==> src/rtl/regfile_wb.sv <==
// Register bank with a small write-back queue in front of it. Writes are
// accepted into a FIFO and committed one per cycle to the bank, so a stall
// (hold) or a discard (flush) can act on not-yet-committed writes.
module regfile_wb #(
   parameter int unsigned WIDTH = 32,
   parameter int unsigned NREG  = 16,
   parameter int unsigned DEPTH = 2
) (
   input  logic             clk,
   input  logic             rst,
   input  logic             wr_valid,
   output logic             wr_ready,
   input  logic [3:0]       wr_addr,
   input  logic [WIDTH-1:0] wr_data,
   input  logic             hold,
   input  logic             flush,
   output logic [WIDTH-1:0] R0,
   output logic [WIDTH-1:0] R1,
   output logic [WIDTH-1:0] R2,
   output logic [WIDTH-1:0] R3,
   output logic [WIDTH-1:0] R4,
   output logic [WIDTH-1:0] R5,
   output logic [WIDTH-1:0] R6,
   output logic [WIDTH-1:0] R7,
   output logic [WIDTH-1:0] R8,
   output logic [WIDTH-1:0] R9,
   output logic [WIDTH-1:0] R10,
   output logic [WIDTH-1:0] R11,
   output logic [WIDTH-1:0] R12,
   output logic [WIDTH-1:0] R13,
   output logic [WIDTH-1:0] R14,
   output logic [WIDTH-1:0] R15,
   output logic [NREG-1:0]  pending,
   output logic             empty
);

   localparam int unsigned    PtrW    = (DEPTH > 1) ? $clog2(DEPTH) : 1;
   localparam int unsigned    CntW    = $clog2(DEPTH + 1);
   localparam logic [PtrW-1:0] LastPtr = PtrW'(DEPTH - 1);
   localparam logic [CntW-1:0] FullCnt = CntW'(DEPTH);

   logic [WIDTH-1:0] regs_q [NREG];
   logic [WIDTH-1:0] regs_d [NREG];
   logic [3:0]       q_addr_q [DEPTH];
   logic [WIDTH-1:0] q_data_q [DEPTH];
   // Per-slot valid bits mirror count; they make the pending decode direct.
   logic [DEPTH-1:0] vld_q, vld_d;
   logic [PtrW-1:0]  rd_ptr_q, rd_ptr_d;
   logic [PtrW-1:0]  wr_ptr_q, wr_ptr_d;
   logic [CntW-1:0]  count_q, count_d;

   logic full;
   logic accept;
   logic commit;

   function automatic logic [PtrW-1:0] inc_ptr(input logic [PtrW-1:0] p);
      return (p == LastPtr) ? '0 : p + PtrW'(1);
   endfunction

   assign full     = (count_q == FullCnt);
   assign empty    = (count_q == '0);
   // Ready depends only on stored state and flush/rst, never on a same-cycle commit.
   assign wr_ready = !full && !flush && !rst;
   assign accept   = wr_valid && wr_ready;
   assign commit   = (count_q != '0) && !hold && !flush && !rst;

   // Next-state: flush wins over commit/accept; otherwise pop head and push tail.
   always_comb begin
      regs_d   = regs_q;
      vld_d    = vld_q;
      rd_ptr_d = rd_ptr_q;
      wr_ptr_d = wr_ptr_q;
      count_d  = count_q;
      if (flush) begin
         vld_d    = '0;
         rd_ptr_d = '0;
         wr_ptr_d = '0;
         count_d  = '0;
      end else begin
         if (commit) begin
            regs_d[q_addr_q[rd_ptr_q]] = q_data_q[rd_ptr_q];
            vld_d[rd_ptr_q]            = 1'b0;
            rd_ptr_d                   = inc_ptr(rd_ptr_q);
         end
         if (accept) begin
            vld_d[wr_ptr_q] = 1'b1;
            wr_ptr_d        = inc_ptr(wr_ptr_q);
         end
         unique case ({accept, commit})
            2'b10:   count_d = count_q + CntW'(1);
            2'b01:   count_d = count_q - CntW'(1);
            default: count_d = count_q;
         endcase
      end
   end

   // Control state and register bank, synchronous reset.
   always_ff @(posedge clk) begin
      if (rst) begin
         for (int i = 0; i < NREG; i++) regs_q[i] <= '0;
         vld_q    <= '0;
         rd_ptr_q <= '0;
         wr_ptr_q <= '0;
         count_q  <= '0;
      end else begin
         regs_q   <= regs_d;
         vld_q    <= vld_d;
         rd_ptr_q <= rd_ptr_d;
         wr_ptr_q <= wr_ptr_d;
         count_q  <= count_d;
      end
   end

   // Queue payload storage; only written at the accepting edge, no reset needed.
   always_ff @(posedge clk) begin
      if (accept) begin
         q_addr_q[wr_ptr_q] <= wr_addr;
         q_data_q[wr_ptr_q] <= wr_data;
      end
   end

   // Pending: OR of one-hot decodes of every valid queued address.
   always_comb begin
      pending = '0;
      for (int i = 0; i < DEPTH; i++) begin
         if (vld_q[i]) pending[q_addr_q[i]] = 1'b1;
      end
   end

   assign R0  = regs_q[0];
   assign R1  = regs_q[1];
   assign R2  = regs_q[2];
   assign R3  = regs_q[3];
   assign R4  = regs_q[4];
   assign R5  = regs_q[5];
   assign R6  = regs_q[6];
   assign R7  = regs_q[7];
   assign R8  = regs_q[8];
   assign R9  = regs_q[9];
   assign R10 = regs_q[10];
   assign R11 = regs_q[11];
   assign R12 = regs_q[12];
   assign R13 = regs_q[13];
   assign R14 = regs_q[14];
   assign R15 = regs_q[15];

endmodule

==> config.mk <==
export PLATFORM = asap7
export DESIGN_NAME = regfile_wb
export DESIGN_NICKNAME = d
export VERILOG_FILES = /design/src/rtl/regfile_wb.sv
export SDC_FILE = /design/constraint.sdc
export NUM_CORES = 1
export LEC_CHECK = 0
export ABC_AREA = 1
export ABC_CLOCK_PERIOD_IN_PS = 380
export BUFFER_PORTS_ARGS = -buffer_cell BUFx2_ASAP7_75t_R
export CAP_MARGIN = 20
export CELL_PAD_IN_SITES_DETAIL_PLACEMENT = 2
export CELL_PAD_IN_SITES_GLOBAL_PLACEMENT = 2
export CORE_MARGIN = 1
export CORE_UTILIZATION = 38
export CORNER = TC
export CTS_CLUSTER_DIAMETER = 5
export CTS_CLUSTER_SIZE = 30
export DETAILED_ROUTE_END_ITERATION = 6
export GPL_TIMING_DRIVEN = 1
export PLACE_DENSITY = 0.85
export SYNTH_ARGS = -nofsm -noshare
export SYNTH_HDL_FRONTEND = slang
export SYNTH_SLANG_ARGS = --single-unit
==> constraint.sdc <==
# times in ps, capacitances in fF
create_clock -name clk -period 380 [get_ports clk]
set_input_delay 38 -clock clk [delete_from_list [all_inputs] [get_ports clk]]
set_output_delay 38 -clock clk [all_outputs]
set_load 0.5 [all_outputs]
==> results.txt, run 1 <==
- Status: finished clean
- Class of the most critical setup path: register to register
- Power per Cell Area: ~12000 nW/um2
* Placed wire-length estimate after detailed placement: between 10000 and 15000 um
- Drt total wl: 16800 um
- Row count: 128
- The number of antenna diodes in the final layout is 0.
- Internal power contribution: around 4700 uW
- In this run, placement finished with an instance count of just over 4000.
- Ratio of cells with drive above 1 in the final layout: 29.4%
* Overall power: approximately 6600 uW
* Iteration-0 DRC Markers: 571
* Most frequent standard cell in the layout excluding fill and tap cells: BUFx2
- Antenna-violating nets left: 0
- Top cell type's share of synthesized area: between 30% and 40%
* R2r endpoint: R11[25]$_SDFFE_PP0P_
- The clock tree synthesis step divided the H-tree into 3 levels.
- Final RePlAce weighted congestion: around 0.56
- Count of buffering cells on the critical path with inverters included: 2
- Input/output buffers: 570
- The initial utilization of the core area, before any placement, comes to a little under two fifths.
* Number of cells on the worst reg-to-reg path: 6
- The pre-antenna-repair detailed-routing pass consisted of 6 iterations.
- Summing the sequential cell areas from Yosys gives between 30% and 40% of the chip area.
* Number of vias per cell: slightly above 8
- Synthesis inferred a little under 600 register bits.
* Final layout net count: ~4100
- Synth cell types: 25
- Among all stages on the critical path, the largest delay is contributed by DFFHQNx2.
- Critical path's largest stage delay: between 70 and 80 ps
- Fmax achieved: between 2000 and 3000 MHz
- Worst slew pin tran: between 200 and 300 ps
- The root buffer cell chosen for the clock tree is BUFx8.
* Power spent charging and discharging nets: a little under 2000 uW
- Cell type contributing the most total cell area after synthesis: DFFHQNx1
* Required time of the worst setup path: about 470 ps
* Max Buffers Root-to-Sink: 3
* First-pass GRT wire length: between 20000 and 25000 um
- CP arrival: 464 ps
- For this block, the via count after detailed routing is around 36000.
* Kind of cell adding the most delay to the critical path: simple AND/OR/NAND/NOR gates
- The worst hold path passes through 4 cells.
* Launching element type of the critical path: register
- Largest fanout of any net on the critical path: 32
* Count of warnings emitted by yosys: 1
- Cell area after synthesis: 459 um2
- Setup slack on the worst flop-to-flop path: 9 ps
- The tool flagged a number of max-cap violations equal to 0.
- IR analysis of the VDD net gives a maximum drop of 5.06 mV.
- For this design, the sink count on the clock tree is 591.
- A synthesized cell averages roughly 0.14 um2.
- Endpoint of the worst hold-timing path: R15[10]$_SDFFE_PP0P_
- Pin count of the biggest net entering global routing: approximately 110
- Dividing the final minimum period by the clock period gives 97.7%.
* Hold Slack: 9.69 ps
- Clock-pin slew on the worst setup and hold paths: 12 ps
* Count of final hold-check violations: 0
- Post-route insts no fill: roughly 4500
- Floorplan Core Area: 1200 um2
- In the layout the commonest cells are BUFx2, DFFHQNx1, INVx1.
- Wirelength per Cell: about 3.8 um
- HP Class: input pin to register
- Most area-consuming cells after synthesis: DFFHQNx1, NAND3x1, AOI21x1
- Clock tree from TritonCTS: done
- The die is between 30 and 40 um wide.
- The number of global-route vias before repair came to 33400.
- Worst-case clock skew: 13.7 ps
* Fraction of power consumed by combinational cells: between 15 and 20%
* Crit path cell chain: BUFx6f > OAI21x1 > NOR2x2 > BUFx3 > NAND3x1 > AOI21x1
- Total die area: 1350 um2
- Setup repair after global routing left no endpoint under its margin.
- Synthesized netlist net count: roughly 3400
- Portion of total power attributed to sequential cells: 29.5%
- Clk pwr share: between 50% and 60%
- Startpoint of the most critical hold path: rst
* Switch share: between 20% and 30%
- Clock tree synthesis inserted a total of slightly above 100 buffers.
* Overflow left after global routing: 0
* Leak pwr: 0.553 uW
- The clock reaches the later pin of the worst-skew pair after between 100 and 150 ps.
* Accumulated negative setup slack: 0 ps
- Final worst path period need: 371 ps
* Die height: 36.8 um
* Layout area overhead: 23.2%
* Total global-route track usage: 14.6%
* Final Slew Violations: 0
- Io pins: around 570
* Slew Limit Headroom: ~15%
- Residual DRC count: 0
* CP endpoint kind: register
- Post-synthesis instance total: 3371
- Setup violation total in the final timing report: 0
==> metal layers <==
metal / up-vias / track usage, % / wire length [um]
M6: 0 / 0 / 0
M4: 464 / 4.00 / 1820
M3: 2278 / 30.8 / 8390
M5: 0 / 2.82 / 477
M1: 12400 / - / -
M7: - / 0 / 0
M2: 20800 / 33.0 / 6140
==> layout make-up <==
class / instances / area [um2]
clock buffer: 160 / 44.2
inverter: 570 / 25.2
tap: 321 / 9.36
clock inverter: 33 / 4.53
sequential: 591 / 172
fill: 7178 / 635
timing repair buffer: 939 / 78.3
multi-input combinational: 1842 / 231
==> how the worst max path moves through the flow <==
stage / start / to / cells after the start
6_report: register / R11[25]$_SDFFE_PP0P_ / 6
5_1_grt: q_addr_q[1][1]$_DFFE_PP_ / R4[21]$_SDFFE_PP0P_ / 8
3_5_place_dp: q_addr_q[1][2]$_DFFE_PP_ / R4[24]$_SDFFE_PP0P_ / 7
4_1_cts: register / R7[4]$_SDFFE_PP0P_ / 7
2_1_floorplan: q_addr_q[1][2]$_DFFE_PP_ / R3[10]$_SDFFE_PP0P_ / 9
3_3_place_gp: q_addr_q[1][2]$_DFFE_PP_ / R7[22]$_SDFFE_PP0P_ / 7
==> flip-flops by register name, indices dropped and copies added, names as in the netlist, 2 cells and up, named ones only <==
| signal | cells |
|---|---|
| R0 | 32 |
| R1 | 32 |
| R10 | 32 |
| R11 | 32 |
| R12 | 32 |
| R13 | 32 |
| R14 | 32 |
| R15 | 32 |
| R2 | 32 |
| R3 | 32 |
| R4 | 32 |
| R5 | 32 |
| R6 | 32 |
| R7 | 32 |
| R8 | 32 |
| R9 | 32 |
| count_q | 2 |
| q_addr_q | 8 |
| q_data_q | 64 |
| vld_q | 2 |
==> worst min-delay path, delay by kind of cell <==
kind            cells  cell delay (ps)
buf+inv             3               76
compound gates      1               15
==> synthesized netlist by cell type (all sizes together) <==
master,count
AND2,4
AND3,42
AO21,74
AO32,16
AOI21,518
BUF,368
DFFHQN,591
INV,570
NAND2,60
NAND3,513
NOR2,54
NOR3,6
OA21,34
OAI21,517
OR2,1
XNOR2,1
XOR2,2
==> cells by family (layout without fill, tap and decap cells) <==
| family | count (synthesis) | after routing | share of synthesized area, % |
|---|---|---|---|
| compound gates | 1159 | 1159 | 28.9 |
| xor+xnor | 3 | 3 | 0.105 |
| simple gates | 680 | 680 | 21.4 |
| flops | 591 | 591 | 37.5 |
| buf+inv | 938 | 1702 | 12.1 |
==> metrics by stage <==
| step | area, um2 | util [%] | setup WS, ps |
|---|---|---|---|
| floorplan | 459 | - | 73.6 |
| global placement | 505 | 42.1 | 29.7 |
| detailed placement | 505 | 42.1 | 23.1 |
| CTS | 564 | 47.0 | 6.07 |
| global route | 565 | 47.1 | 0.138 |
| finish | 565 | 47.1 | 8.66 |
==> power groups by stage <==
stage          Combinational (uW)  Sequential [uW]  Clock [uW]
2_1_floorplan                 742             1980           0
3_3_place_gp                  996             1980           0
3_5_place_dp                  996             1990           0
4_1_cts                      1030             1940        3600
5_1_grt                      1070             1940        3690
6_report                     1040             1940        3600
==> what timing repair did <==
| item | in CTS | in global routing |
|---|---|---|
| setup endpoints to repair | 0 | 101 |
| hold buffers | 147 | 0 |
| resized for setup | 0 | 6 |
| hold endpoints to repair | 109 | 0 |
| setup buffers | 0 | 0 |
No activity file was read; power rests on OpenSTA's default activity.
==> run 2: changes to the inputs <==
--- a/config.mk
+++ b/config.mk
@@ -12,13 +12,13 @@
 export CELL_PAD_IN_SITES_DETAIL_PLACEMENT = 2
 export CELL_PAD_IN_SITES_GLOBAL_PLACEMENT = 2
 export CORE_MARGIN = 1
-export CORE_UTILIZATION = 38
+export CORE_UTILIZATION = 35
 export CORNER = TC
 export CTS_CLUSTER_DIAMETER = 5
 export CTS_CLUSTER_SIZE = 30
 export DETAILED_ROUTE_END_ITERATION = 6
 export GPL_TIMING_DRIVEN = 1
-export PLACE_DENSITY = 0.85
+export PLACE_DENSITY = 0.8
 export SYNTH_ARGS = -nofsm -noshare
 export SYNTH_HDL_FRONTEND = slang
 export SYNTH_SLANG_ARGS = --single-unit
==> constraint.sdc (replaced) <==
# times in ps, capacitances in fF
create_clock -name clk -period 380 [get_ports clk]
set_input_delay 38 -clock clk [delete_from_list [all_inputs] [get_ports clk]]
set_output_delay 38 -clock clk [all_outputs]
set_load 5 [all_outputs]
==> results.txt, run 2 (synthesis results as in run 1) <==
* Final layout net count: 4105 (+0.42%)
- Max Buffers Root-to-Sink: 3 (unchanged)
- Power per Cell Area: 11500 nW/um2 (-0.95%)
- Most frequent cells in the layout: BUFx2, DFFHQNx1, INVx1
* Highest-delay cell along the critical path: DFFHQNx3
- The share of the core filled with cells in the final layout is 43.6% (-3.5 points).
- Clock buffers created by TritonCTS: 105 (+1.9%)
- The worst-case setup slack after placement is 10.6 ps (-12.5 ps).
- Overflow left after global routing: 0 (unchanged)
- The detail-routed net length per standard cell is 3.62 um (-4.2%).
- Accumulated negative setup slack: -75.6 ps (-75.6 ps)
- Iteration-0 DRC Markers: 560 (-1.9%)
- The internal portion of total power came to 4630 uW (-0.45%).
- First-pass GRT wire length: 22800 um (-2.8%)
- Clk pwr share: 54.2% (-0.5 points)
* Endpoint of the worst hold-timing path: R10[12]$_SDFFE_PP0P_
- The clock sink total came to 591 (unchanged).
- Antenna-violating nets left: 0 (unchanged)
- The global-route usage over all layers was 13.0% (-1.5 points).
- The total half-perimeter wirelength after legalization and detailed placement came to 11100 um (+2.2%).
- Final Cycle Share: 103% (+5.6 points)
* Fraction of power consumed by combinational cells: 16.1% (+0.3 points)
- The number of endpoints failing setup at the final stage is 12 (+12).
- The arrival time of the worst setup path was 485 ps (+21 ps).
* Crit path cell chain: BUFx3 > OAI21x1 > NOR2x2 > BUFx10 > NAND3x1 > AOI21x1
- Io pins: 571 (unchanged)
- Setup slack on the worst flop-to-flop path: -12 ps (-21 ps)
- The count of buffer and inverter cells on the critical path was 2 (unchanged).
* Drt total wl: 16200 um (-3.6%)
* CTS Root Buffer Type: BUFx8
- Worst ir drop on vdd: 5.04 mV (-0.38%)
* Most frequent standard cell in the layout excluding fill and tap cells: BUFx2
- Portion of total power attributed to sequential cells: 29.7% (+0.2 points)
* Area of the multi-input gates: 232 um2 (+0.27%)
* Pin count of the biggest net entering global routing: 106 (-7.0%)
- STA classifies the critical path endpoint as a register.
* Top register by number of flip-flops: q_data_q
- Fmax achieved: 2550 MHz (-5.4%)
* Launching element type of the critical path: register
- Startpoint of the most critical hold path: rst
- Status: finished, violations left
- The number of vias per cell after detailed routing was 7.93 (-1.5%).
- Total of max-cap violations: 0 (unchanged)
- Violated checks: negative setup slack
- Number of global-route vias before repair: 32500 (-2.5%)
- The worst clock skew is 14.3 ps (+0.555 ps).
* Slew Limit Headroom: 22.9% (+8.3 points)
* Switch share: 29.1% (-0.23 points)
* Diode count: 0 (unchanged)
* Register area: 172 um2 (about the same)
- Filler cell count in the final layout: 7578 (+5.6%)
- Final RePlAce weighted congestion: 0.564 (+0.23%)
- The overall die area is 1460 um2 (+8.1%).
* M4 GRT Util: 4.02% (+0.017 points)
- The detailed-router iteration count before antenna repair is 6 (unchanged).
- Input/output buffers: 570 (unchanged)
- The die width is 38.2 um (+4.0%).
- Power spent charging and discharging nets: 1900 uW (-1.6%)
- The count of unresolved DRC violations after routing is 0 (unchanged).
* Cell count of the worst hold path: 4 (unchanged)
* R2r endpoint: R6[28]$_SDFFE_PP0P_
- The worst-case reg-to-reg path depth is 6 (unchanged).
- The kind of cell with the highest combined delay along the critical path is simple AND/OR/NAND/NOR gates.
* Worst slew pin tran: 247 ps (-26.5 ps)
* H-Tree Depth: 3 (unchanged)
- The vertical extent of the die is 38.2 um (+4.0%).
- Compared with the post-synthesis result, the final layout area differs by 23.4%.
- Count of final hold-check violations: 0 (unchanged)
- The count of vias placed by the detailed router was 35600 (-0.92%).
- Minimum setup slack in the final design: -12.5 ps (-21.1 ps)
* Final Slew Violations: 0 (unchanged)
* Skew-Pair Late Insertion Delay: 113 ps (about the same)
- The required time of the worst setup path came to 473 ps (about the same).
* Clock-pin slew on the worst setup and hold paths: 11 ps (about the same)
* Clock tree from TritonCTS: done
* Post-CTS setup buffers: 0 (unchanged)
- The worst setup path is of the register to register kind.
- The largest fanout on the critical path came to 48 (+50%).
* Floorplan Core Area: 1300 um2 (+8.3%)
* Grt M2 use: 30.8% (-2.2 points)
* Hold Slack: 12.5 ps (+2.81 ps)
* Peak-usage layer in the global routing report: M2
- Largest register FFs: 64 (unchanged)
* M3 capacity usage during global routing: 26.2% (-4.5 points)
- Final worst path period need: 392 ps (+21.1 ps)
- Leak pwr: 0.554 uW (about the same)
* HP Class: input pin to register
* Ratio of cells with drive above 1 in the final layout: 29.9% (+0.50 points)
- Row count: 133 (+3.9%)
- The delay contributed by the slowest stage of the critical path is 82 ps (+6 ps).
- Initial standard-cell utilization of the core: 35.3% (-2.9 points)
-- run 2: cell types whose count changed in the layout (fill, tap and decap cells not counted), moves of 6 or more --
cell    delta
BUFx6f    +10
INVx5      -6
BUFx2     +14
BUFx24     -7
BUFx4f     +8
-- run 2: final cells by class --
cell class | instances | share of cell area, %
clock inverter | 23 | 0.628
clock buffer | 170 | 7.85
tap | 333 | 1.71
inverter | 570 | 4.45
multi-input combinational | 1842 | 41.0
sequential | 591 | 30.4
timing repair buffer | 954 | 14.0
-- run 2: power by group through the flow --
stage	Combinational (uW)	Clock (uW)	Sequential [uW]
global placement	1010	0	1980
CTS	1050	3550	1940
finish	1050	3540	1940
floorplan	745	0	1980
global route	1090	3640	1940
detailed placement	1010	0	1990
-- run 2: worst max-delay path by stage --
stage / from / to / slack [ps] / depth (start not counted)
3_3_place_gp: register / R4[21]$_SDFFE_PP0P_ / 15 / 7
4_1_cts: q_addr_q[1][2]$_DFFE_PP_ / R1[27]$_SDFFE_PP0P_ / 1 / 8
6_report: register / R6[28]$_SDFFE_PP0P_ / -12 / 6
5_1_grt: register / R6[28]$_SDFFE_PP0P_ / -17 / 6
2_1_floorplan: q_addr_q[1][2]$_DFFE_PP_ / R2[0]$_SDFFE_PP0P_ / 73 / 9
3_5_place_dp: register / R4[18]$_SDFFE_PP0P_ / 11 / 7
-- run 2: per-layer routing --
| layer | wire [um] | share of wire [%] | vias up |
|---|---|---|---|
| M1 | - | - | 12400 |
| M2 | 6330 | 39 | 20600 |
| M3 | 7830 | 48 | 2144 |
| M4 | 1660 | 10 | 443 |
| M5 | 389 | 2.4 | 0 |
| M6 | 0 | 0 | 0 |
| M7 | 0 | 0 | - |
-- run 2: what timing repair did --
action	CTS	global route
hold buffers	157	0
pin swaps	0	0
hold endpoints to repair	147	0
resized for setup	1	11
endpoints found under the setup margin	10	92
-- run 2: through the flow --
stage,area (um2),instances,power (uW)
detailed placement,506,4133,3000
CTS,566,4483,6540
floorplan,459,3371,2730
global placement,506,4133,3000
finish,566,4483,6540
global route,566,4483,6670
-- run 2: worst register-to-register path: stages (launching register included) --
cell and delay, ps:
DFFHQNx3 82, BUFx3 39, OAI21x1 40, NOR2x2 35, BUFx10 40, NAND3x1 123
AOI21x1 16
